===== src/rtl/bp_pkg.sv =====
// Shared types, counter encodings and the saturating-counter update for the gshare predictor.
package bp_pkg;

    typedef logic [1:0] bp_ctr_t;

    localparam bp_ctr_t CTR_SNT    = 2'd0;
    localparam bp_ctr_t CTR_WNT    = 2'd1;
    localparam bp_ctr_t CTR_WT     = 2'd2;
    localparam bp_ctr_t CTR_ST     = 2'd3;
    localparam int      BP_INDEX_W = 8;

    typedef enum logic {
        ST_INIT  = 1'b0,
        ST_READY = 1'b1
    } bp_state_e;

    // Two-bit saturating counter step; never wraps at either end.
    function automatic bp_ctr_t bp_ctr_next(bp_ctr_t c, logic taken);
        bp_ctr_t n;
        n = c;
        if (taken) begin
            if (c != CTR_ST) n = c + 2'd1;
        end else begin
            if (c != CTR_SNT) n = c - 2'd1;
        end
        return n;
    endfunction

endpackage


===== src/rtl/gshare_pht.sv =====
// Pattern history table: registered query read with write-first bypass,
// asynchronous read for the training read-modify-write, single write port.
module gshare_pht
    import bp_pkg::*;
#(
    parameter int INDEX_W = BP_INDEX_W
) (
    input  logic               clk,
    input  logic [INDEX_W-1:0] rd_idx,
    output bp_ctr_t            rd_data,
    input  logic [INDEX_W-1:0] upd_rd_idx,
    output bp_ctr_t            upd_rd_data,
    input  logic               we,
    input  logic [INDEX_W-1:0] wr_idx,
    input  bp_ctr_t            wr_data
);

    bp_ctr_t mem [0:(2**INDEX_W)-1];
    bp_ctr_t rd_data_q;

    always_ff @(posedge clk) begin
        if (we) begin
            mem[wr_idx] <= wr_data;
        end
        // Same-cycle write to the queried entry must be visible in the registered read.
        if (we && (wr_idx == rd_idx)) begin
            rd_data_q <= wr_data;
        end else begin
            rd_data_q <= mem[rd_idx];
        end
    end

    assign rd_data     = rd_data_q;
    assign upd_rd_data = mem[upd_rd_idx];

endmodule


===== src/rtl/gshare_predictor.sv =====
// Gshare direction predictor: init FSM, global history, PHT training mux.
// Define BRANCH_PRED_STATS_EN to add the resolved-branch / mispredict counters.
module gshare_predictor
    import bp_pkg::*;
#(
    parameter int INDEX_W = BP_INDEX_W
) (
    input  logic               clk,
    input  logic               rst,
    input  logic [31:0]        query_pc,
    output logic [INDEX_W-1:0] pc_xor_global_history,
    output logic               prediction,
    output logic               ready,
    input  logic               upd_valid,
    input  logic [INDEX_W-1:0] upd_index,
    input  logic               upd_taken,
    input  logic               upd_mispredict
`ifdef BRANCH_PRED_STATS_EN
    ,
    output logic [31:0]        stat_branches,
    output logic [31:0]        stat_mispredicts
`endif
);

    bp_state_e          state_q, state_d;
    logic [INDEX_W-1:0] init_idx_q, init_idx_d;
    logic [INDEX_W-1:0] ghr_q, ghr_d;
    logic               pred_en_q;
    logic               pht_we;
    logic [INDEX_W-1:0] pht_wr_idx;
    bp_ctr_t            pht_wr_data;
    bp_ctr_t            pht_rd_data;
    bp_ctr_t            pht_upd_data;
    logic               train;
    logic               unused_bits;

    assign pc_xor_global_history = query_pc[INDEX_W+1:2] ^ ghr_q;
    assign train                 = (state_q == ST_READY) && upd_valid;
    assign ready                 = (state_q == ST_READY);
    // The read register is not reset, so the enable keeps prediction low through reset/init.
    assign prediction            = pred_en_q & pht_rd_data[1];

    always_comb begin
        state_d     = state_q;
        init_idx_d  = init_idx_q;
        ghr_d       = ghr_q;
        pht_we      = 1'b0;
        pht_wr_idx  = upd_index;
        pht_wr_data = bp_ctr_next(pht_upd_data, upd_taken);
        case (state_q)
            ST_INIT: begin
                pht_we      = 1'b1;
                pht_wr_idx  = init_idx_q;
                pht_wr_data = CTR_WNT;
                init_idx_d  = init_idx_q + 1'b1;
                if (&init_idx_q) state_d = ST_READY;
            end
            ST_READY: begin
                if (upd_valid) begin
                    pht_we = 1'b1;
                    ghr_d  = {ghr_q[INDEX_W-2:0], upd_taken};
                end
            end
            default: state_d = ST_INIT;
        endcase
        if (rst) pht_we = 1'b0;
    end

    always_ff @(posedge clk) begin
        if (rst) begin
            state_q    <= ST_INIT;
            init_idx_q <= '0;
            ghr_q      <= '0;
            pred_en_q  <= 1'b0;
        end else begin
            state_q    <= state_d;
            init_idx_q <= init_idx_d;
            ghr_q      <= ghr_d;
            pred_en_q  <= (state_q == ST_READY);
        end
    end

    gshare_pht #(
        .INDEX_W (INDEX_W)
    ) u_pht (
        .clk         (clk),
        .rd_idx      (pc_xor_global_history),
        .rd_data     (pht_rd_data),
        .upd_rd_idx  (upd_index),
        .upd_rd_data (pht_upd_data),
        .we          (pht_we),
        .wr_idx      (pht_wr_idx),
        .wr_data     (pht_wr_data)
    );

`ifdef BRANCH_PRED_STATS_EN
    logic [31:0] stat_br_q, stat_mp_q;

    always_ff @(posedge clk) begin
        if (rst) begin
            stat_br_q <= '0;
            stat_mp_q <= '0;
        end else if (train) begin
            stat_br_q <= stat_br_q + 32'd1;
            if (upd_mispredict) stat_mp_q <= stat_mp_q + 32'd1;
        end
    end

    assign stat_branches    = stat_br_q;
    assign stat_mispredicts = stat_mp_q;
    assign unused_bits      = ^{query_pc[31:INDEX_W+2], query_pc[1:0]};
`else
    assign unused_bits      = ^{query_pc[31:INDEX_W+2], query_pc[1:0], upd_mispredict, train};
`endif

endmodule

===== config.mk =====
export PLATFORM = asap7
export DESIGN_NAME = gshare_predictor
export DESIGN_NICKNAME = d
export VERILOG_FILES = /design/src/rtl/bp_pkg.sv /design/src/rtl/gshare_pht.sv /design/src/rtl/gshare_predictor.sv
export SDC_FILE = /design/constraint.sdc
export NUM_CORES = 1
export LEC_CHECK = 0
export BUFFER_PORTS_ARGS = -buffer_cell BUFx2_ASAP7_75t_R
export CELL_PAD_IN_SITES_DETAIL_PLACEMENT = 0
export CELL_PAD_IN_SITES_GLOBAL_PLACEMENT = 2
export CORE_MARGIN = 2.5
export CORE_UTILIZATION = 41
export CORNER = TC
export CTS_BUF_LIST = BUFx4_ASAP7_75t_R BUFx8_ASAP7_75t_R BUFx16f_ASAP7_75t_R
export DETAILED_ROUTE_END_ITERATION = 12
export PLACE_DENSITY_LB_ADDON = 0.1
export SLEW_MARGIN = 30
export SYNTH_ARGS = -nofsm -noshare
export SYNTH_HDL_FRONTEND = slang
export SYNTH_HIERARCHICAL = 1
export SYNTH_MINIMUM_KEEP_SIZE = 0
export SYNTH_SLANG_ARGS = --single-unit

===== constraint.sdc =====
# times in ps, capacitances in fF
create_clock -name clk -period 640 [get_ports clk]
set_input_delay 64 -clock clk [delete_from_list [all_inputs] [get_ports clk]]
set_output_delay 64 -clock clk [all_outputs]
set_load 5 [all_outputs]

===== asap7_excerpts/config.mk =====
# Some lines of asap7/config.mk
# A value set with ?= is a default, which the design's own settings replace.
export DONT_USE_CELLS          = *x1p*_ASAP7* *xp*_ASAP7*
export DONT_USE_CELLS          += SDF* ICG*
export MIN_ROUTING_LAYER       ?= M2
export MIN_CLK_ROUTING_LAYER   ?= M4
export MAX_ROUTING_LAYER       ?= M7

===== asap7_excerpts/tech.lef =====
# Some lines of asap7/lef/asap7_tech_1x_201209.lef
LAYER M1
  TYPE ROUTING ;
  DIRECTION VERTICAL ;
  PITCH 0.036 ;
  WIDTH 0.018 ;
END M1
LAYER M2
  TYPE ROUTING ;
  DIRECTION HORIZONTAL ;
  WIDTH 0.018 ;
  PITCH 0.045 0.036 ;
END M2
LAYER M3
  TYPE ROUTING ;
  DIRECTION VERTICAL ;
  PITCH 0.036 ;
  WIDTH 0.018 ;
END M3
LAYER M4
  TYPE ROUTING ;
  DIRECTION HORIZONTAL ;
  PITCH 0.048 ;
  WIDTH 0.024 ;
END M4
LAYER M5
  TYPE ROUTING ;
  DIRECTION VERTICAL ;
  PITCH 0.048 ;
  WIDTH 0.024 ;
END M5
LAYER M6
  TYPE ROUTING ;
  DIRECTION HORIZONTAL ;
  PITCH 0.064 ;
  WIDTH 0.032 ;
END M6
LAYER M7
  TYPE ROUTING ;
  DIRECTION VERTICAL ;
  PITCH 0.064 ;
  WIDTH 0.032 ;
  TYPE ROUTING ;
  DIRECTION VERTICAL ;
END M7
# Some lines of asap7/lef/asap7sc7p5t_28_R_1x_220121a.lef
SITE asap7sc7p5t
  CLASS CORE ;
  SIZE 0.054 BY 0.270 ;
END asap7sc7p5t

===== asap7_excerpts/setRC.tcl =====
# Some lines of asap7/setRC.tcl
# kohm/um and fF/um, for estimates until the routed wires are extracted.
set_layer_rc -layer M2 -resistance 4.62311E-02 -capacitance 1.84542E-01
set_layer_rc -layer M3 -resistance 3.63251E-02 -capacitance 1.53955E-01
set_layer_rc -layer M4 -resistance 2.03083E-02 -capacitance 1.89434E-01
set_layer_rc -layer M5 -resistance 1.93005E-02 -capacitance 1.71593E-01
set_layer_rc -layer M6 -resistance 1.18619E-02 -capacitance 1.76146E-01
set_layer_rc -layer M7 -resistance 1.25311E-02 -capacitance 1.47030E-01
set_wire_rc -signal -resistance 3.23151E-02 -capacitance 1.73323E-01
set_wire_rc -clock -resistance 5.13971E-02 -capacitance 1.44549E-01

===== asap7_excerpts/cells.lib =====
/* Excerpt of the cell library that the flow read, with its values unchanged. Cells: for some kinds
   of gate, the type with the most total area after synthesis (run 1). Some cells of the worst setup
   path after synthesis (run 1) are included. Delay tables are given for some arcs of that path, cut
   to the rows and columns near its slews and loads. Where several tables fit an arc's edges, the
   slowest sets its delay; tables that set no delay on this path are left out. Further tables are
   examples, with their first few index points only. Units and nominal conditions, the same in each
   file, are given once. Everything else is left out. */
/* asap7/lib/NLDM/asap7sc7p5t_AO_RVT_TT_nldm_211120.lib.gz */
library (asap7sc7p5t_AO_RVT_TT_nldm_211120) {
  delay_model : table_lookup;
  capacitive_load_unit (1,ff);
  leakage_power_unit : "1pW";
  time_unit : "1ps";
  voltage_unit : "1V";
  input_threshold_pct_fall : 50;
  input_threshold_pct_rise : 50;
  nom_temperature : 25;
  nom_voltage : 0.7;
  output_threshold_pct_fall : 50;
  output_threshold_pct_rise : 50;
  slew_lower_threshold_pct_fall : 10;
  slew_lower_threshold_pct_rise : 10;
  slew_upper_threshold_pct_fall : 90;
  slew_upper_threshold_pct_rise : 90;
  operating_conditions (PVT_0P7V_25C) {
    process : 1;
    temperature : 25;
    voltage : 0.7;
  }
  lu_table_template (delay_template_7x7_x1) {
    variable_1 : input_net_transition;
    variable_2 : total_output_net_capacitance;
  }
  cell (AO21x1_ASAP7_75t_R) {
    area : 0.08748;
    leakage_power () {
      value : 121.333;
    }
    pin (Y) {
      direction : output;
      function : "(A1 * A2) + (B)";
      timing () {
        related_pin : "B";
        timing_sense : positive_unate;
        timing_type : combinational;
        when : "(!A1 * A2)";
        cell_fall (delay_template_7x7_x1) {
          index_1 ("5, 10, 20, 40");
          index_2 ("0.72, 1.44");
          values ( \
            "20.81, 23.8612", \
            "22.0584, 25.1099", \
            "24.6174, 27.6486", \
            "28.9417, 32.0751" \
          );
        }
      }
    }
    pin (A1) {
      direction : input;
      capacitance : 0.556025;
    }
    pin (A2) {
      direction : input;
      capacitance : 0.57002;
    }
    pin (B) {
      direction : input;
      capacitance : 0.570737;
    }
  }
}
/* asap7/lib/NLDM/asap7sc7p5t_INVBUF_RVT_TT_nldm_220122.lib.gz */
library (asap7sc7p5t_INVBUF_RVT_TT_nldm_211120) {
  lu_table_template (delay_template_7x7_x1) {
    variable_1 : input_net_transition;
    variable_2 : total_output_net_capacitance;
  }
  cell (BUFx2_ASAP7_75t_R) {
    area : 0.0729;
    pin (Y) {
      direction : output;
      function : "A";
      timing () {
        related_pin : "A";
        timing_sense : positive_unate;
        timing_type : combinational;
        cell_rise (delay_template_7x7_x1) {
          index_1 ("5, 10, 20, 40, 80");
          index_2 ("1.44, 2.88, 5.76, 11.52, 23.04");
          values ( \
            "17.1391, 20.4947, 26.5415, 38.1179, 60.9729", \
            "18.9382, 22.2233, 28.3809, 39.8884, 62.7182", \
            "22.2077, 25.515, 31.5351, 43.0399, 65.9169", \
            "27.6291, 31.04, 37.1229, 48.6769, 71.4952", \
            "34.9755, 38.488, 44.615, 56.2311, 79.1033" \
          );
        }
      }
    }
    pin (A) {
      direction : input;
      capacitance : 0.534279;
    }
  }
}
/* asap7/lib/NLDM/asap7sc7p5t_OA_RVT_TT_nldm_211120.lib.gz */
library (asap7sc7p5t_OA_RVT_TT_nldm_211120) {
  lu_table_template (delay_template_7x7_x1) {
    variable_1 : input_net_transition;
    variable_2 : total_output_net_capacitance;
  }
  cell (OA211x2_ASAP7_75t_R) {
    area : 0.11664;
    leakage_power () {
      value : 158.446;
    }
    pin (Y) {
      direction : output;
      function : "(A1 * B * C) + (A2 * B * C)";
      timing () {
        related_pin : "A2";
        timing_sense : positive_unate;
        timing_type : combinational;
        cell_fall (delay_template_7x7_x1) {
          index_1 ("20, 40");
          index_2 ("1.44, 2.88, 5.76");
          values ( \
            "35.7935, 39.7477, 46.1009", \
            "42.454, 46.3592, 52.7151" \
          );
        }
      }
    }
    pin (A1) {
      direction : input;
      capacitance : 0.488092;
    }
    pin (A2) {
      direction : input;
      capacitance : 0.516908;
    }
    pin (B) {
      direction : input;
      capacitance : 0.393812;
    }
    pin (C) {
      direction : input;
      capacitance : 0.404454;
    }
  }
}
/* asap7/lib/NLDM/asap7sc7p5t_SEQ_RVT_TT_nldm_220123.lib */
library (asap7sc7p5t_SEQ_RVT_TT_nldm_220123) {
  power_lut_template (passive_power_template_7x1) {
    variable_1 : input_transition_time;
  }
  cell (DFFHQNx1_ASAP7_75t_R) {
    area : 0.2916;
    leakage_power () {
      value : 229.737;
    }
    pin (QN) {
      direction : output;
      function : "IQN";
    }
    pin (CLK) {
      direction : input;
      capacitance : 0.474736;
      internal_power () {
        when : "(!D * !QN)";
        fall_power (passive_power_template_7x1) {
          index_1 ("5, 10");
          values ( \
            "0.573837, 0.570405" \
          );
        }
      }
    }
    pin (D) {
      direction : input;
      capacitance : 0.558822;
    }
    ff (IQN,IQNN) {
      clocked_on : "CLK";
      next_state : "!D";
    }
  }
}
/* asap7/lib/NLDM/asap7sc7p5t_SIMPLE_RVT_TT_nldm_211120.lib.gz */
library (asap7sc7p5t_SIMPLE_RVT_TT_nldm_211120) {
  lu_table_template (delay_template_7x7_x1) {
    variable_1 : input_net_transition;
    variable_2 : total_output_net_capacitance;
  }
  cell (AND3x1_ASAP7_75t_R) {
    area : 0.08748;
    leakage_power () {
      value : 100.76;
    }
    pin (Y) {
      direction : output;
      function : "(A * B * C)";
      timing () {
        related_pin : "A";
        timing_sense : positive_unate;
        timing_type : combinational;
        cell_rise (delay_template_7x7_x1) {
          index_1 ("20, 40, 80");
          index_2 ("0.72, 1.44");
          values ( \
            "26.0651, 29.7847", \
            "30.938, 34.7693", \
            "37.527, 41.366" \
          );
        }
      }
    }
    pin (A) {
      direction : input;
      capacitance : 0.589755;
    }
    pin (B) {
      direction : input;
      capacitance : 0.553015;
    }
    pin (C) {
      direction : input;
      capacitance : 0.55229;
    }
  }
  cell (NAND2x1_ASAP7_75t_R) {
    area : 0.08748;
    leakage_power () {
      value : 91.2355;
    }
    pin (Y) {
      direction : output;
      function : "(!A) + (!B)";
    }
    pin (A) {
      direction : input;
      capacitance : 0.990183;
    }
    pin (B) {
      direction : input;
      capacitance : 0.990331;
    }
  }
}

; Use of the excerpt's cells after synthesis (run 1)
[synth_cells_by_type]
columns = cell, n, area_um2
row1 = DFFHQNx1, 538, 156.881
row2 = NAND2x1, 771, 67.447
row3 = OA211x2, 447, 52.138
row4 = AO21x1, 586, 51.263
row5 = AND3x1, 381, 33.330
row6 = BUFx2, 333, 24.276
row7 = types not in the excerpt (30), 1173, 95.616
row8 = all cells, 4229, 480.950

; Cell delays on the worst setup path before layout (run 1)
; No wires, ideal clock.
[synth_path_start]
path_type = input-to-reg
port_arrival_ps = 64.0
[synth_arcs]
columns = cell, pins, edge_in_out, in_slew_ps, fanout, load_cap_fF, arc_delay_ps
row1 = BUFx6f, A->Y, fall->fall, 0.0, 6, 6.43, 16.7
row2 = BUFx3, A->Y, fall->fall, 12.0, 10, 6.69, 26.1
row3 = BUFx3, A->Y, fall->fall, 19.5, 10, 8.48, 30.9
row4 = OA211x2, A2->Y, fall->fall, 23.5, 1, 0.55, 34.5
row5 = OR3x1, B->Y, fall->fall, 12.5, 1, 0.55, 28.3
row6 = AO21x1, A1->Y, fall->fall, 11.0, 1, 0.39, 20.1
row7 = OA211x2, B->Y, fall->fall, 7.9, 1, 0.57, 33.7
row8 = AO21x1, B->Y, fall->fall, 12.6, 1, 0.55, 22.0
row9 = AO222x2, A1->Y, fall->fall, 9.0, 1, 0.82, 41.5
row10 = AO211x2, B->Y, fall->fall, 13.5, 2, 1.75, 26.6
row11 = INVx1, A->Y, fall->rise, 11.7, 1, 1.12, 10.9
row12 = MAJx2, B->Y, rise->rise, 13.4, 1, 0.52, 24.5
row13 = OR2x2, B->Y, rise->rise, 8.8, 4, 2.14, 20.9
row14 = BUFx2, A->Y, rise->rise, 14.0, 10, 5.34, 28.8
row15 = BUFx2, A->Y, rise->rise, 27.2, 10, 5.89, 33.8
row16 = AND3x1, A->Y, rise->rise, 29.7, 1, 0.56, 27.6
row17 = AO21x1, B->Y, rise->rise, 12.3, 1, 0.56, 15.5
[synth_path_end]
arrival_ps = 506.3
required_ps = 619.9
path_slack_ps = 113.6

==> reports/metrics.csv, run 1 <==
stage,metric,value,unit
run_status,status,"complete, no violations",
hold_path,Hold Path Cell Cnt,3,
drt,WL M4,1170,um
sta,Final setup viols,0,
drt,M3 wire length,6570,um
global_routing,pin count of the biggest net entering global routing,85,
synth,Synth Cell Area,441,um^2
global_routing,Overall Global Routing Usage,10.6,%
synth,Mapped Nets,3862,
sta,Fin. Hold Viols,0,
sta,fmax,1610,MHz
clock_network,hold buffer count at cts,11,
floorplanning,boundary pin count,55,
cells_and_area,"most common cell after layout, fill and taps aside",NAND2x1,
sta,fin worst setup slack,20.6,ps
sta,post-route clock period utilization,96.8,%
clock_network,post-cts resize count,0,
pwr,P_leak,447,nW
floorplanning,Core Box Area,1060,um^2
clock_network,htree depth,2,
clock_network,Root Buffer,BUFx8,
floorplanning,Starting Density,41.6,%
place,Post-Place Setup Slack,20.0,ps
pwr,VDD IR-drop max,0.00317,V
place,gpl congestion,0.578,
clock_network,"Reg clk slew, reported paths",16,ps
floorplanning,Die W,37.8,um
setup_path,worst path required time,576,ps
sta,max-slew violations,0,
place,port bufs,29,
drt,WL final,13200,um
global_routing,vias in the first global route,29100,
cells_and_area,area grow syn2layout,3.77,%
global_routing,GRT overflow,0,
setup_path,startpoint types,register,
hold_path,Hold Path Class,primary input to register,
sta,minimum clock period,619,ps
cells_and_area,share of layout cells above drive strength 1,25.2,%
clock_network,Sink Count,538,
setup_path,kind of critical path,register to output port,
setup_path,worst-path fanout max,84,
cells_and_area,diode count,0,
drt,M2 wire length,5260,um
place,DP HPWL,8580,um
pwr,PwrDens,4520,nW/um^2
setup_path,R2R cell count,15,
drt,# DRC,0,
cells_and_area,nets,3744,
sta,Fin Setup TNS,0,ps
clock_network,Setup Buffers After CTS,0,
setup_path,arrival time at the worst endpoint,555,ps
synth,Avg Synthesized Cell Area,0.115,um^2
sta,RSZ-0062 raised after global routing,no,
drt,vias per cell,8.41,
drt,first-pass detailed-route iteration total,6,
clock_network,CTS max path bufs,3,
floorplanning,num rows,120,
clock_network,TritonCTS clock tree,done,
clock_network,"Clk Latency, worst-skew pair",99,ps
floorplanning,die height,37.8,um
global_routing,first-pass GRT wire length,18500,um
synth,synth warn,33,
setup_path,critical path capture point type,output port,
drt,routed len/inst,3.28,um
drt,DR vias,33800,
job,max_cap viols,0,
sta,Clock Skews,11.0,ps
sta,Slew headroom,39.8,%
drt,Starting DRT DRC Count,913,
floorplanning,Die ar.,1430,um^2
sta,Slew @ Worst Pin,193,ps
drt,Final ANT Viol Nets,0,
cells_and_area,most frequent cells in the layout,"671 x NAND2x1, 537 x DFFHQNx1, 526 x AO21x1, 392 x INVx1, 380 x AND3x1",
clock_network,Inserted Clock Buffers,36,
synth,Synth Instances,3817,
-- state kept, by name, indices dropped and copies added, names as in the netlist, named ones only --
signal and count:
u_pht/mem 512, pred_en_q 1, init_idx_q 8, ready 1, ghr_q 8
-- per-layer routing --
metal / global-route usage [%] / up-vias / share of wire (%)
M7: 0 / - / 0
M2: 24.8 / 19300 / 40
M4: 2.51 / 140 / 8.9
M1: - / 12600 / -
M5: 1.28 / 2 / 1.5
M3: 22.4 / 1900 / 50
M6: 0 / 0 / 0.0076
-- worst max-delay path, cell delays in order, from the launching register on --
cell	delay, ps
DFFHQNx3	94
BUFx10	47
OA211x2	62
OA21x2	26
OR3x1	33
OA211x2	40
NOR2x1	19
AO32x1	31
OAI22x1	14
AND2x2	22
BUFx2	26
-- worst paths after layout --
check | from | endpoint | slack, ps
worst min register to register | u_pht/mem[18][1] | u_pht/mem[18][1] | 60
worst max-delay path | register | prediction | 21
worst min-delay path | query_pc[4] | register | 10
worst max register to register | u_pht/mem[207][0] | u_pht/mem[108][0] | 128
-- power by group --
| group | leakage [nW] | internal [mW] | switching, mW | total, mW |
|---|---|---|---|---|
| combinational | 309 | 0.101 | 0.124 | 0.225 |
| clock | 21.3 | 0.437 | 0.384 | 0.821 |
| sequential | 117 | 1.01 | 0.00745 | 1.02 |
-- cell type report --
class / count / area, um^2
inverter: 397 / 17.5
fill: 5412 / 603
multi-input combinational: 2505 / 237
sequential: 538 / 157
timing repair buffer: 221 / 22.8
tap: 301 / 8.78
clock buffer: 51 / 13.2
clock inverter: 13 / 0.919
-- metrics by stage --
| step | hold slack (ps) | util [%] | std cells | area [um^2] | power (mW) |
|---|---|---|---|---|---|
| 2_1_floorplan | 56.7 | - | 3817 | 441 | 1.23 |
| 3_3_place_gp | 59.7 | 41.7 | 3945 | 442 | 1.27 |
| 3_5_place_dp | 59.1 | 41.7 | 3950 | 442 | 1.27 |
| 4_1_cts | 0.924 | 43.1 | 4025 | 457 | 2.07 |
| 5_1_grt | 1.00 | 43.1 | 4026 | 457 | 2.11 |
| 6_report | 9.53 | 43.1 | 4026 | 457 | 2.07 |
No activity file was read; power rests on OpenSTA's default activity.
==> run 2, diff against run 1 <==
--- a/config.mk
+++ b/config.mk
@@ -13,7 +13,7 @@
 export CORNER = TC
 export CTS_BUF_LIST = BUFx4_ASAP7_75t_R BUFx8_ASAP7_75t_R BUFx16f_ASAP7_75t_R
 export DETAILED_ROUTE_END_ITERATION = 12
-export PLACE_DENSITY_LB_ADDON = 0.1
+export PLACE_DENSITY_LB_ADDON = 0.15
 export SLEW_MARGIN = 30
 export SYNTH_ARGS = -nofsm -noshare
 export SYNTH_HDL_FRONTEND = slang
==> reports/metrics.csv, run 2 (synthesized netlist as in run 1, its figures left out) <==
stage,metric,value,unit,change
floorplanning,Die W,37.8,um,unchanged
sta,Final setup viols,0,,unchanged
pwr,PwrDens,4500,nW/um^2,was 4520 nW/um^2
cells_and_area,area grow syn2layout,3.24,%,was 3.77%
sta,max-slew violations,0,,unchanged
drt,WL final,12800,um,was 13200 um
clock_network,CTS max path bufs,3,,unchanged
sta,post-route clock period utilization,98.0,%,was 96.8%
drt,Starting DRT DRC Count,797,,was 913
drt,M2 wire length,5220,um,was 5260 um
place,DP HPWL,8190,um,was 8580 um
clock_network,Sink Count,538,,unchanged
setup_path,kind of critical path,register to output port,,unchanged
sta,Fin Setup TNS,0,ps,unchanged
cells_and_area,Reg area,157,um^2,unchanged
place,gpl congestion,0.585,,was 0.578
hold_path,Hold Path Class,primary input to register,,unchanged
global_routing,pin count of the biggest net entering global routing,86,,was 85
sta,Slew @ Worst Pin,203,ps,was 193 ps
setup_path,largest stage delay on the critical path,90,ps,was 94 ps
clock_network,htree depth,2,,unchanged
cells_and_area,Post-Layout Cell Count,3989,,was 4026
cells_and_area,fin util,42.9,%,was 43.1%
cells_and_area,"most common cell after layout, fill and taps aside",NAND2x1,,unchanged
sta,Fin. Hold Viols,0,,unchanged
floorplanning,die height,37.8,um,unchanged
sta,Clock Skews,11.3,ps,was 11.0 ps
setup_path,crit-path cells,"BUFx10, OA211x2, AO21x1, OR4x1, AND3x1, AOI21x1, AO221x1, OAI22x1, AND2x2, BUFx2",,"was BUFx10, OA211x2, OA21x2, OR3x1, OA211x2, NOR2x1, AO32x1, OAI22x1, AND2x2, BUFx2"
job,max_cap viols,0,,unchanged
cells_and_area,most frequent cells in the layout,"671 x NAND2x1, 537 x DFFHQNx1, 526 x AO21x1, 392 x INVx1, 380 x AND3x1",,unchanged
clock_network,Root Buffer,BUFx8,,unchanged
floorplanning,Core Box Area,1060,um^2,unchanged
setup_path,startpoint types,register,,unchanged
drt,# DRC,0,,unchanged
drt,DR vias,33800,,about the same
sta,Slew headroom,36.5,%,was 39.8%
clock_network,Inserted Clock Buffers,35,,was 36
clock_network,TritonCTS clock tree,done,,unchanged
run_status,status,"complete, no violations",,unchanged
pwr,Power Total,2.05,mW,was 2.07 mW
cells_and_area,number of fill cells,5366,,was 5412
clock_network,"Reg clk slew, reported paths",15,ps,was 16 ps
pwr,VDD IR-drop max,0.00333,V,was 0.00317 V
drt,M3 wire length,6300,um,was 6570 um
clock_network,"Clk Latency, worst-skew pair",98,ps,was 99 ps
drt,first-pass detailed-route iteration total,4,,was 6
drt,WL M4,1080,um,was 1170 um
floorplanning,Die ar.,1430,um^2,unchanged
cells_and_area,Top Registers,"u_pht/mem: 512 flops, ghr_q: 8 flops, init_idx_q: 8 flops",,unchanged
pwr,P_leak,442,nW,was 447 nW
sta,minimum clock period,627,ps,was 619 ps
global_routing,vias in the first global route,29300,,was 29100
cells_and_area,most flop-heavy register,u_pht/mem,,unchanged
place,Cells after DPL,3917,,was 3950
cells_and_area,diode count,0,,unchanged
floorplanning,Starting Density,41.6,%,unchanged
floorplanning,boundary pin count,55,,unchanged
cells_and_area,nets,3709,,was 3744
place,port bufs,29,,unchanged
global_routing,GRT overflow,0,,unchanged
setup_path,arrival time at the worst endpoint,563,ps,was 555 ps
cells_and_area,max reg flops,512,,unchanged
sta,Worst Hold Slack,11.2,ps,was 9.53 ps
sta,RSZ-0062 raised after global routing,no,,unchanged
drt,routed len/inst,3.22,um,was 3.28 um
floorplanning,num rows,120,,unchanged
cells_and_area,share of layout cells above drive strength 1,24.5,%,was 25.2%
setup_path,slowest CP cell,DFFHQNx3,,unchanged
setup_path,worst path required time,576,ps,about the same
drt,vias per cell,8.46,,was 8.41
setup_path,worst-path fanout max,74,,was 84
setup_path,critical path capture point type,output port,,unchanged
cells_and_area,area of the multi-input gates,237,um^2,about the same
global_routing,Overall Global Routing Usage,10.3,%,was 10.6%
drt,Final ANT Viol Nets,0,,unchanged
global_routing,first-pass GRT wire length,18100,um,was 18500 um
sta,fmax,1590,MHz,was 1610 MHz
[run 2: cell types whose count changed in the layout (fill, tap and decap cells not counted), sizes merged]
| cell | previous run | this run |
|---|---|---|
| CKINVDC | 0 | 1 |
| BUF | 272 | 239 |
| INV | 410 | 405 |
[run 2: path summary, 6_finish.rpt]
path / from / endpoint / slack (ps) / cells after the start
min: query_pc[2] / register / 11 / 3
max: register / prediction / 13 / 10
min reg2reg: u_pht/mem[50][1] / u_pht/mem[50][1] / 60 / 1
max reg2reg: u_pht/mem[53][1] / u_pht/mem[173][1] / 125 / 13
[run 2: cell type report]
class | instances | area share (%)
multi-input cells | 2505 | 52.2
clock buffers | 52 | 2.86
inverters | 397 | 3.84
clock inverters | 9 | 0.208
well taps | 301 | 1.93
flip-flops and latches | 538 | 34.5
repair buffers | 187 | 4.51
[run 2: critical path, delay by kind of cell, from the launching register on]
family	cells	cell delay, ps
compound gates	5	167
buf+inv	2	71
simple gates	3	88
flops	1	90
[run 2: report_power, final]
part / switching (mW) / internal, mW / leakage (nW)
sequential: 0.00728 / 1.01 / 117
clock: 0.378 / 0.428 / 20.7
combinational: 0.123 / 0.100 / 305
[run 2: per-layer routing]
metal	up-vias	global-route usage [%]	share of wire, %
M7	-	0	0
M6	0	0	0
M5	0	1.48	1.7
M4	161	1.93	8.4
M3	1915	21.6	49
M2	19200	24.5	41
M1	12500	-	-
[run 2: through the flow]
stage,instance area (um^2),setup WS [ps]
after floorplan,441,114
after global placement,439,33.2
after detailed placement,440,35.2
after CTS,455,6.16
after global routing,455,3.31
final,455,13.0
[run 2: timing repair]
item                       in CTS  in global routing
resized for setup               1                  3
setup endpoints to repair       1                  1
hold buffers                   11                  0
pin swaps                       0                  0
setup buffers                   0                  0
hold endpoints to repair       11                  0
==> run 3, diff against run 2 <==
--- a/config.mk
+++ b/config.mk
@@ -8,6 +8,7 @@
 export BUFFER_PORTS_ARGS = -buffer_cell BUFx2_ASAP7_75t_R
 export CELL_PAD_IN_SITES_DETAIL_PLACEMENT = 0
 export CELL_PAD_IN_SITES_GLOBAL_PLACEMENT = 2
+export CORE_ASPECT_RATIO = 1.2
 export CORE_MARGIN = 2.5
 export CORE_UTILIZATION = 41
 export CORNER = TC
==> reports/metrics.csv, run 3 (synthesized netlist as in run 1, its figures left out) <==
stage,metric,value,unit,change
run_status,status,"complete, no violations",,unchanged
drt,WL final,13000,um,was 12800 um
clock_network,Root Buffer,BUFx8,,unchanged
sta,minimum clock period,628,ps,was 627 ps
cells_and_area,diode count,0,,unchanged
job,max_cap viols,0,,unchanged
setup_path,RR Endpoint,u_pht/mem[226][1],,was u_pht/mem[173][1]
sta,fin worst setup slack,11.7,ps,was 13.0 ps
drt,vias per cell,8.42,,was 8.46
floorplanning,num rows,132,,was 120
place,placed instance area,442,um^2,was 440 um^2
cells_and_area,most frequent cells in the layout,"671 x NAND2x1, 537 x DFFHQNx1, 526 x AO21x1, 392 x INVx1, 380 x AND3x1",,unchanged
clock_network,"Reg clk slew, reported paths",16,ps,was 15 ps
clock_network,"Clk Latency, worst-skew pair",97,ps,was 98 ps
drt,DR vias,34000,,was 33800
sta,RSZ-0062 raised after global routing,no,,unchanged
clock_network,CTS max path bufs,3,,unchanged
pwr,Power Total,2.07,mW,was 2.05 mW
global_routing,Overall Global Routing Usage,10.5,%,was 10.3%
sta,Slew headroom,30.1,%,was 36.5%
place,Cells after DPL,3961,,was 3917
sta,Clock Skews,11.6,ps,was 11.3 ps
cells_and_area,area grow syn2layout,3.63,%,was 3.24%
cells_and_area,Post-Layout Cell Count,4033,,was 3989
floorplanning,Starting Density,41.4,%,was 41.6%
global_routing,pin count of the biggest net entering global routing,65,,was 86
sta,Fin. Hold Viols,0,,unchanged
drt,Final ANT Viol Nets,0,,unchanged
place,gpl congestion,0.575,,was 0.585
cells_and_area,max reg flops,512,,unchanged
setup_path,critical path capture point type,output port,,unchanged
setup_path,worst path required time,576,ps,about the same
cells_and_area,post-route cell area,457,um^2,was 455 um^2
setup_path,crit path to,prediction,,unchanged
cells_and_area,most flop-heavy register,u_pht/mem,,unchanged
pwr,P_leak,444,nW,was 442 nW
cells_and_area,nets,3722,,was 3709
drt,first-pass detailed-route iteration total,6,,was 4
cells_and_area,Top Registers,"u_pht/mem: 512 flops, ghr_q: 8 flops, init_idx_q: 8 flops",,unchanged
pwr,VDD IR-drop max,0.00238,V,was 0.00333 V
setup_path,R2R cell count,9,,was 13
sta,Fin Setup TNS,0,ps,unchanged
setup_path,startpoint types,register,,unchanged
floorplanning,boundary pin count,55,,unchanged
setup_path,worst r2r src,ready,,was u_pht/mem[53][1]
setup_path,worst-path fanout max,64,,was 74
place,Post-Place Setup Slack,13.1,ps,was 35.2 ps
sta,fmax,1590,MHz,about the same
cells_and_area,number of fill cells,5386,,was 5366
floorplanning,Die ar.,1430,um^2,about the same
sta,post-route clock period utilization,98.2,%,was 98.0%
global_routing,first-pass GRT wire length,18500,um,was 18100 um
clock_network,Sink Count,538,,unchanged
floorplanning,Core Box Area,1060,um^2,about the same
floorplanning,Die W,34.9,um,was 37.8 um
global_routing,vias in the first global route,29800,,was 29300
floorplanning,die height,40.9,um,was 37.8 um
place,port bufs,29,,unchanged
place,DP HPWL,8330,um,was 8190 um
pwr,PwrDens,4520,nW/um^2,was 4500 nW/um^2
sta,max-slew violations,0,,unchanged
hold_path,Hold Path Class,primary input to register,,unchanged
setup_path,arrival time at the worst endpoint,564,ps,was 563 ps
drt,# DRC,0,,unchanged
setup_path,kind of critical path,register to output port,,unchanged
clock_network,TritonCTS clock tree,done,,unchanged
cells_and_area,share of layout cells above drive strength 1,24.8,%,was 24.5%
drt,Starting DRT DRC Count,927,,was 797
drt,routed len/inst,3.24,um,was 3.22 um
sta,Slew @ Worst Pin,224,ps,was 203 ps
global_routing,GRT overflow,0,,unchanged
clock_network,htree depth,2,,unchanged
sta,Final setup viols,0,,unchanged
clock_network,Inserted Clock Buffers,34,,was 35
setup_path,internal reg-to-reg setup slack,103,ps,was 125 ps
cells_and_area,"most common cell after layout, fill and taps aside",NAND2x1,,unchanged
==> run 3: area by class of cell <==
type,instances,area (um^2),share of cell area (%)
Clock inverter,9,0.656,0.144
Timing Repair Buffer,201,21.2,4.64
Inverter,397,17.5,3.83
Clock buffer,52,13.5,2.97
Tap cell,331,9.65,2.11
Multi-Input combinational cell,2505,237,52.0
Sequential cell,538,157,34.4
==> run 3: timing repair <==
item,in CTS,in global routing
hold buffers,11,0
resized for setup,1,1
endpoints found under the hold margin,11,0
setup endpoints to repair,1,1
setup buffers,0,0
==> run 3: routing by layer <==
| layer | part of all wire [%] | track usage, % | wire, um | up-vias |
|---|---|---|---|---|
| M7 | 0.038 | 0 | 5 | - |
| M6 | 0 | 0 | 0 | 2 |
| M5 | 1.7 | 1.38 | 220 | 2 |
| M4 | 9.4 | 2.46 | 1220 | 136 |
| M3 | 49 | 22.0 | 6350 | 2004 |
| M2 | 40 | 24.9 | 5250 | 19300 |
| M1 | - | - | - | 12500 |
==> run 3: critical path: stages (launching register included) <==
cell,delay [ps]
DFFHQNx3,108
BUFx10,54
OA211x2,65
OA21x2,25
OA33x2,46
AOI21x1,22
AO22x1,32
OAI22x1,15
AND2x2,22
BUFx2,26
==> run 3: worst min path at each step <==
| stage | start | to | slack [ps] | cells after the start |
|---|---|---|---|---|
| floorplan | u_pht/mem[18][1] | u_pht/mem[18][1] | 57 | 1 |
| global placement | u_pht/mem[18][1] | u_pht/mem[18][1] | 58 | 1 |
| global route | rst | ready | 4 | 4 |
| finish | rst | ready | 12 | 4 |
| detailed placement | u_pht/mem[18][1] | u_pht/mem[18][1] | 61 | 1 |
| CTS | rst | ready | 2 | 4 |
==> run 3: where the power goes <==
| group | internal (mW) | switching (mW) |
|---|---|---|
| clock network | 0.445 | 0.377 |
| logic | 0.100 | 0.124 |
| registers | 1.01 | 0.00770 |
==> run 3: stage by stage <==
step / utilization, % / hold WS, ps
after floorplan: - / 56.7
after global placement: 41.5 / 58.1
after detailed placement: 41.5 / 60.7
after CTS: 42.9 / 1.79
after global routing: 42.9 / 3.52
final: 42.9 / 11.6
